File: config.mk
export PLATFORM = ihp-sg13g2
export DESIGN_NAME = cwd_string_server
export DESIGN_NICKNAME = d
export VERILOG_FILES = /design/src/rtl/cwd_string_server.sv
export SDC_FILE = /design/constraint.sdc
export NUM_CORES = 1
export LEC_CHECK = 0
export ABC_AREA = 1
export ABC_CLOCK_PERIOD_IN_PS = 2700
export BUFFER_PORTS_ARGS = -buffer_cell sg13g2_buf_1
export CORE_MARGIN = 20
export CORE_UTILIZATION = 50
export CTS_BUF_LIST = sg13g2_buf_8 sg13g2_buf_16
export DETAILED_ROUTE_END_ITERATION = 12
export PLACE_DENSITY = 0.73
export SYNTH_ARGS = -nofsm -noshare
export SYNTH_HDL_FRONTEND = slang
export SYNTH_SLANG_ARGS = --single-unit
File: constraint.sdc
create_clock -name clk -period 2.7 [get_ports clk]
set_input_delay 0.54 -clock clk [delete_from_list [all_inputs] [get_ports clk]]
set_output_delay 0.54 -clock clk [all_outputs]
set_load 0.02 [all_outputs]
File: src/rtl/cwd_string_server.sv
// rtl/cwd_string_server.sv - streams the captured CWD string to one of two requesters
//
// Purpose:
//   Arbitrates round-robin between two requesters. On a grant it snapshots
//   the CWD vector and its length-error flag, skips the leading null padding,
//   then streams the remaining bytes one per handshake. A 0x00 terminator
//   beat (out_last=1) ends each transfer and carries the length-error flag.
//
// Ports:
//   clk        clock
//   reset      synchronous, active-high reset
//   cwd        packed CWD, byte k = cwd[8k:8k+7], byte 0 leftmost
//   len_err    reader overflow flag
//   req        request per requester
//   gnt        one-hot grant, held for the whole transfer
//   out_data   current character
//   out_valid  out_data valid
//   out_ready  consumer accepts
//   out_last   marks the terminator beat
//   out_err    len_err snapshot, valid only on the terminator beat
//   busy       transfer in progress (state is not IDLE)

module cwd_string_server #(
  parameter int length = 100
) (
  input  logic                  clk,
  input  logic                  reset,
  input  logic [0:length*8-1]   cwd,
  input  logic                  len_err,
  input  logic [1:0]            req,
  output logic [1:0]            gnt,
  output logic [7:0]            out_data,
  output logic                  out_valid,
  input  logic                  out_ready,
  output logic                  out_last,
  output logic                  out_err,
  output logic                  busy
);

  localparam int IW = $clog2(length + 1);

  typedef enum logic [1:0] {
    S_IDLE,
    S_SCAN,
    S_SEND,
    S_TERM
  } state_t;

  state_t              state_q, state_d;
  logic [1:0]          gnt_q, gnt_d;
  logic                last_q, last_d;     // index of the requester granted last
  logic [0:length*8-1] snap_q, snap_d;
  logic                err_snap_q, err_snap_d;
  logic [IW-1:0]       idx_q, idx_d;
  logic [7:0]          out_data_q, out_data_d;
  logic                out_valid_q, out_valid_d;
  logic                out_last_q, out_last_d;
  logic                out_err_q, out_err_d;

  logic [7:0]          cur_byte;
  logic [7:0]          nxt_byte;
  logic                win;

  // Byte at idx and at idx+1 from the snapshot. Index values past the end
  // (idx==length while scanning) simply match nothing and read as 0x00.
  always_comb begin
    cur_byte = 8'h00;
    nxt_byte = 8'h00;
    for (int k = 0; k < length; k++) begin
      if (idx_q == IW'(k)) begin
        cur_byte = snap_q[k*8 +: 8];
      end
      if ((idx_q + IW'(1)) == IW'(k)) begin
        nxt_byte = snap_q[k*8 +: 8];
      end
    end
  end

  // On a tie the requester that was not served last wins; a lone requester
  // always wins.
  always_comb begin
    if (req == 2'b11) begin
      win = ~last_q;
    end else begin
      win = req[1];
    end
  end

  always_comb begin
    state_d     = state_q;
    gnt_d       = gnt_q;
    last_d      = last_q;
    snap_d      = snap_q;
    err_snap_d  = err_snap_q;
    idx_d       = idx_q;
    out_data_d  = out_data_q;
    out_valid_d = out_valid_q;
    out_last_d  = out_last_q;
    out_err_d   = out_err_q;

    case (state_q)
      S_IDLE: begin
        if (req != 2'b00) begin
          gnt_d      = win ? 2'b10 : 2'b01;
          last_d     = win;
          snap_d     = cwd;
          err_snap_d = len_err;
          idx_d      = '0;
          state_d    = S_SCAN;
        end
      end

      S_SCAN: begin
        if (idx_q == IW'(length)) begin
          state_d     = S_TERM;
          out_valid_d = 1'b1;
          out_data_d  = 8'h00;
          out_last_d  = 1'b1;
          out_err_d   = err_snap_q;
        end else if (cur_byte != 8'h00) begin
          state_d     = S_SEND;
          out_valid_d = 1'b1;
          out_data_d  = cur_byte;
          out_last_d  = 1'b0;
        end else begin
          idx_d = idx_q + IW'(1);
        end
      end

      S_SEND: begin
        // Once the first non-null byte is found every remaining byte is
        // sent verbatim, embedded nulls included.
        if (out_ready) begin
          if (idx_q == IW'(length - 1)) begin
            state_d     = S_TERM;
            out_data_d  = 8'h00;
            out_last_d  = 1'b1;
            out_err_d   = err_snap_q;
          end else begin
            idx_d      = idx_q + IW'(1);
            out_data_d = nxt_byte;
          end
        end
      end

      S_TERM: begin
        if (out_ready) begin
          state_d     = S_IDLE;
          gnt_d       = 2'b00;
          out_valid_d = 1'b0;
          out_data_d  = 8'h00;
          out_last_d  = 1'b0;
          out_err_d   = 1'b0;
        end
      end

      default: begin
        state_d = S_IDLE;
      end
    endcase
  end

  always_ff @(posedge clk) begin
    if (reset) begin
      state_q     <= S_IDLE;
      gnt_q       <= 2'b00;
      last_q      <= 1'b1;
      err_snap_q  <= 1'b0;
      idx_q       <= '0;
      out_data_q  <= 8'h00;
      out_valid_q <= 1'b0;
      out_last_q  <= 1'b0;
      out_err_q   <= 1'b0;
    end else begin
      state_q     <= state_d;
      gnt_q       <= gnt_d;
      last_q      <= last_d;
      err_snap_q  <= err_snap_d;
      idx_q       <= idx_d;
      out_data_q  <= out_data_d;
      out_valid_q <= out_valid_d;
      out_last_q  <= out_last_d;
      out_err_q   <= out_err_d;
    end
  end

  // The snapshot is only read after a grant has loaded it, so it needs no reset.
  always_ff @(posedge clk) begin
    snap_q <= snap_d;
  end

  assign gnt       = gnt_q;
  assign out_data  = out_data_q;
  assign out_valid = out_valid_q;
  assign out_last  = out_last_q;
  assign out_err   = out_err_q;
  assign busy      = (state_q != S_IDLE);

endmodule

==> results.cfg, run 1 <==
[outcome]
status = finished with violations
violations = max-fanout violations, negative setup slack

[sta]
tns_ns = -0.766
max_slew_margin_pct = 77.7
tightest_slew_ns = 0.559
finalHoldViolCount = 0
fin_ws_ns = -0.136
drv_fanout = 1
clock.fmax_ghz = 0.353
rsz0062_at_grt = true
fin_hold_ws_ns = 0.294
clock_skew_ns = 0.0171
timing.final.crit_share_pct = 105
slew_violations = 0
min_period_ns = 2.84
finalSetupViolCount = 16

[die]
n_tap_cell = 0
io-pin-count = 820
core_area_sq_um = 171000
rows = 109
dieArea_sq_um = 207000
die_h_microns = 456
start_util_pct = 50.5
die_w_microns = 456

[critical_path]
reg2reg_setup_slack_ns = -0.14
cp_max_fo = 8
cp.required_ns = 2.95
arrival_ns = 3.09
cp-start-kind = register
endpoint_kind = register
path_class = reg2reg

[placed_design]
portBuffers = 819
gp_congestion = 0.916
dp.cells = 7713
dp_hpwl_mm = 344
pre_cts_ws_ns = -0.160
post_dp_cell_area_sq_um = 99200

[pwr]
p_total_mw = 57.0
pwr-share-clk_pct = 18.7
p_switching_mw = 19.3
leakage_nw = 4670
p_comb_share_pct = 29.2
power_density_nw_per_um2 = 538
ir_drop_v = 0.0152
power_switching_share_pct = 33.8
p_seq_share_pct = 52.1
internal_power_mw = 37.7

[global_route]
grt_overflow_total = 0
grt_pass1_wl_mm = 501
grt_use_total_pct = 23.5
grt_pass1_vias = 48700
grt_max_degree = 17
antenna_found_initial = 0

[hold_path]
hp-class = reg2reg

[drt]
ant_nets = 0
wl_metal4_mm = 75.2
drt_wl_total_mm = 394
route.layer.metal2.wl_mm = 138
drtIter0Drc = 8732
dr_wl_metal3_mm = 149
wl_per_cell_microns = 49.9
via_per_inst = 6.85
drc = 0
dr.pass1.iters = 8
vias = 54100

[layout]
antenna_cells = 0
drive_above_1_share_pct = 10.3
fin_util_pct = 61.9
stdcell_count = 7899
final_cell_mix = buf_1, nor2_1, nand2_1, tiehi, dfrbpq_1
syn2layout_area_growth_pct = 22.6
layout_commonest_cell = buf_1
nets = 8698
fill_cells = 9289
design_area_sq_um = 106000

[synth]
synth_comb_area_leader = simple AND/OR/NAND/NOR gates
yosysSeqAreaShare_pct = 46.8
yosysWarnings = 1
synth_xor_area_share_pct = 0.0168
synth-simple-area-share_pct = 27.7
synth_cell_types = 36
synth-seq-cells = 824
muxShareOfSynthArea_pct = 7.42
synth_compound_area_share_pct = 7.78
syn_area_per_cell_sq_um = 15.2
syn_area_sq_um = 86300
syn-instance-count = 5683

[clocking]
cts.clk_slew.worst_paths_ns = 0.03
cts_root_buffer = buf_16
cts_tree = built
htree_num_levels = 4
cts_buffers = 120
insertion_delay_ns = 0.37
clockBufferDepth = 3
cts_hold_buf = 0
clock_sinks = 824

[job]
cap_viol_max_count = 0
[logic make-up (layout without fill, tap and decap cells)]
logic type,Yosys count,count (layout)
and+or+nand+nor,2924,2924
buffers and inverters,867,2260
DFF,824,824
AOI/OAI and AO/OA,713,713
muxes,353,353
other,1,824
xor gates and xnor gates,1,1
[path summary, 6_finish.rpt]
check | cells past startpoint | end | start
worst max-delay path | 16 | out_data[7]$_SDFFE_PP0P_ | idx_q[4]$_SDFFE_PP0P_
worst min-delay path | 2 | err_snap_q$_SDFFE_PP0P_ | err_snap_q$_SDFFE_PP0P_
worst max register to register | 16 | out_data[7]$_SDFFE_PP0P_ | idx_q[4]$_SDFFE_PP0P_
worst min register to register | 2 | err_snap_q$_SDFFE_PP0P_ | err_snap_q$_SDFFE_PP0P_
[cells in the mapped netlist (all sizes together)]
cell,count,area share [%]
a221oi,18,0.30
nand4,81,1.0
nand3b,2,0.029
nor3,35,0.46
tiehi,1,0.0084
nor2,1378,12
nor2b,163,1.7
nor4,127,1.6
o21ai,126,1.3
mux2,353,7.4
a21oi,490,5.2
a22oi,79,0.99
nand2,989,8.9
dfrbpq,824,47
and2,13,0.14
nand2b,4,0.042
and3,3,0.044
and4,1,0.017
nand3,112,1.2
or2,16,0.17
xnor2,1,0.017
inv,506,3.6
buf,361,6.7
[registers in the layout (all words and copies together), names as in the netlist, 2 cells and up]
register	flops
out_data	8
gnt	2
snap_q	800
state_q	2
idx_q	7
[layer usage]
layer / GRT usage, % / part of all wire (%)
Metal2: 46.4 / 35
Metal5: 4.45 / 8.1
Metal4: 10.4 / 19
Metal3: 34.5 / 38
[worst max-delay path: stages (launching register included)]
cell      delay [ns]
dfrbpq_2        0.23
buf_8           0.12
nand2_2         0.04
nor2_2          0.08
buf_4           0.13
nand2_1         0.24
nor2b_1         0.22
nor4_1          0.35
nand4_1         0.18
buf_2           0.12
nor3_1          0.23
nor2b_1         0.17
nand2_1         0.07
a21oi_1         0.25
buf_8           0.16
nand2_2         0.04
nor2b_2         0.08
[power groups by stage]
stage	Clock, mW	Combinational (mW)	Sequential [mW]
after floorplan	0	9.91	26.2
after global placement	0	15.4	29.4
after detailed placement	0	15.6	29.5
after CTS	10.6	15.7	29.4
after global routing	11.0	17.3	29.7
final	10.6	16.6	29.7
[timing repair]
item                       CTS  global route
setup buffers                8            50
resized for setup            8            53
pin swaps                    1            26
setup endpoints to repair   18            19
[layout make-up]
| class | count | area (sq um) | area share [%] |
|---|---|---|---|
| sequential | 824 | 40400 | 38.1 |
| timing repair buffer | 1625 | 13300 | 12.6 |
| inverter | 506 | 3080 | 2.91 |
| multi-input combinational | 3991 | 37200 | 35.2 |
| tie | 824 | 5980 | 5.65 |
| clock buffer | 129 | 5850 | 5.53 |
No activity file was read; power rests on OpenSTA's default activity.
==> run 2, diff against run 1 <==
Settings changed: CORE_UTILIZATION 50 to 60, PLACE_DENSITY 0.73 to 0.85.
==> run 2 against run 1 <==
  * The flow still finishes with violations (max-fanout violations, negative setup slack)
  * First-iteration DRC count is 14% higher
  * Critical path depth is 3 higher
  * Count of clock-buffer cells in the layout stayed put
  * Clock power hardly changed
==> results.cfg, run 2 (synthesized netlist as in run 1, its figures left out) <==
[global_route]
grt_use_total_pct = 27.8
grt_pass1_vias = 50200
grt_max_degree = 17
antenna_found_initial = 0
grt_pass1_wl_mm = 507
grt_overflow_total = 0

[sta]
min_period_ns = 2.85
clock.fmax_ghz = 0.351
max_slew_margin_pct = 74.5
slew_violations = 0
rsz0062_at_grt = true
clock_skew_ns = 0.0134
tightest_slew_ns = 0.639
finalSetupViolCount = 17
tns_ns = -1.32
fin_ws_ns = -0.147
timing.final.crit_share_pct = 105
fin_hold_ws_ns = 0.288
drv_fanout = 1
finalHoldViolCount = 0

[drt]
dr.pass1.iters = 12
via_per_inst = 7.25
wl_metal4_mm = 85.1
ant_nets = 0
drt_wl_total_mm = 396
dr_wl_metal3_mm = 140
drtIter0Drc = 9974
route.layer.metal2.wl_mm = 136
vias = 57400
wl_per_cell_microns = 50.0
drc = 0

[pwr]
power_density_nw_per_um2 = 540
p_comb_share_pct = 29.5
power_switching_share_pct = 34.1
p_total_mw = 57.5
p_switching_mw = 19.6
p_seq_share_pct = 51.8
pwr-share-clk_pct = 18.6
ir_drop_v = 0.0105
internal_power_mw = 37.9
leakage_nw = 2980

[die]
rows = 99
dieArea_sq_um = 176000
n_tap_cell = 0
die_h_microns = 419
start_util_pct = 60.9
die_w_microns = 419
core_area_sq_um = 142000
io-pin-count = 820

[layout]
stdcell_count = 7916
design_area_sq_um = 106000
nets = 8715
fin_util_pct = 75.0
layout_commonest_cell = buf_1
final_cell_mix = buf_1, nor2_1, nand2_1, tiehi, dfrbpq_1
drive_above_1_share_pct = 10.5
largest_reg_flops = 800
fill_cells = 6148
syn2layout_area_growth_pct = 23.2
regMostFlops = snap_q
antenna_cells = 0

[placed_design]
portBuffers = 819
pre_cts_ws_ns = -0.232
dp.cells = 7708
dp_hpwl_mm = 335
post_dp_cell_area_sq_um = 99400
gp_congestion = 0.933

[critical_path]
endpoint_kind = register
critical_path.reg2reg.endpoint = idx_q[0]$_SDFFE_PP0P_
cp.required_ns = 2.92
startpoint = idx_q[2]$_SDFFE_PP0P_
crit_path_top_delay_cell = o21ai_1
path_cells = buf_1 > nand2_2 > nor2_2 > buf_2 > nand2_1 > o21ai_1 > nor2_2 > nand3_1 > nor2_2 > nand2_2 > nor2_2 > nand2_2 > nor2_2 > nand3_1 > nand2_2 > buf_2 > nand2_2 > nand2_1 > a21oi_1
worstReg2RegStart = idx_q[2]$_SDFFE_PP0P_
cp-start-kind = register
cpLargestDelayFamily = simple AND/OR/NAND/NOR gates
critPathBufInv = 3
cp_max_fo = 7
max_stage_delay_ns = 0.42
path_class = reg2reg
r2r.worst_path.cells = 19
reg2reg_setup_slack_ns = -0.15
arrival_ns = 3.07

[job]
cap_viol_max_count = 0

[clocking]
cts_hold_buf = 0
htree_num_levels = 4
cts.clk_slew.worst_paths_ns = 0.03
insertion_delay_ns = 0.37
cts_tree = built
clock_sinks = 824
cts_root_buffer = buf_16
clockBufferDepth = 3
cts_buffers = 120

[hold_path]
hp-class = reg2reg
hp-start = out_last$_SDFFE_PP0P_
hold_end = out_last$_SDFFE_PP0P_
hold_depth = 2

[outcome]
violations = max-fanout violations, negative setup slack
status = finished with violations
run 2: power groups by stage:
stage                     combinational (mW)  clock [mW]  sequential (mW)
after floorplan                         9.91           0             26.2
after CTS                               15.8        10.6             29.3
final                                   17.0        10.7             29.8
after global placement                  15.0           0             29.2
after detailed placement                15.5           0             29.3
after global routing                    17.4        11.0             29.7
run 2: metal layers:
layer / vias up / share of wire (%) / global-route usage (%)
Metal3: 7229 / 35 / 38.6
Metal1: 22600 / - / -
Metal5: - / 8.8 / 5.32
Metal4: 2625 / 21 / 14.2
Metal2: 24900 / 34 / 55.4
run 2: final cells by class:
class,instances,area (sq um),area share [%]
repair buffers,1642,13800,12.9
clock buffers,129,5850,5.50
flip-flops and latches,824,40400,38.0
multi-input cells,3991,37300,35.1
inverters,506,3080,2.89
tie cells,824,5980,5.63
run 2: worst min-delay path, cell delays in order (launching register included):
cell and delay, ns:
dfrbpq_1 0.17, a21oi_1 0.05, nor2_1 0.04
run 2: repair_timing:
| item | in CTS | in global routing |
|---|---|---|
| resized for setup | 13 | 74 |
| setup buffers | 6 | 74 |
| hold endpoints to repair | 0 | 0 |
| setup endpoints to repair | 19 | 19 |
| pin swaps | 4 | 39 |
run 2: how the worst max path moves through the flow:
stage,to,cells after the start
after floorplan,out_data[7]$_SDFFE_PP0P_,22
after global placement,out_data[2]$_SDFFE_PP0P_,23
after detailed placement,state_q[0]$_SDFFE_PP0P_,22
after CTS,out_data[4]$_SDFFE_PP0P_,23
after global routing,out_data[0]$_SDFFE_PP0P_,24
final,idx_q[0]$_SDFFE_PP0P_,19
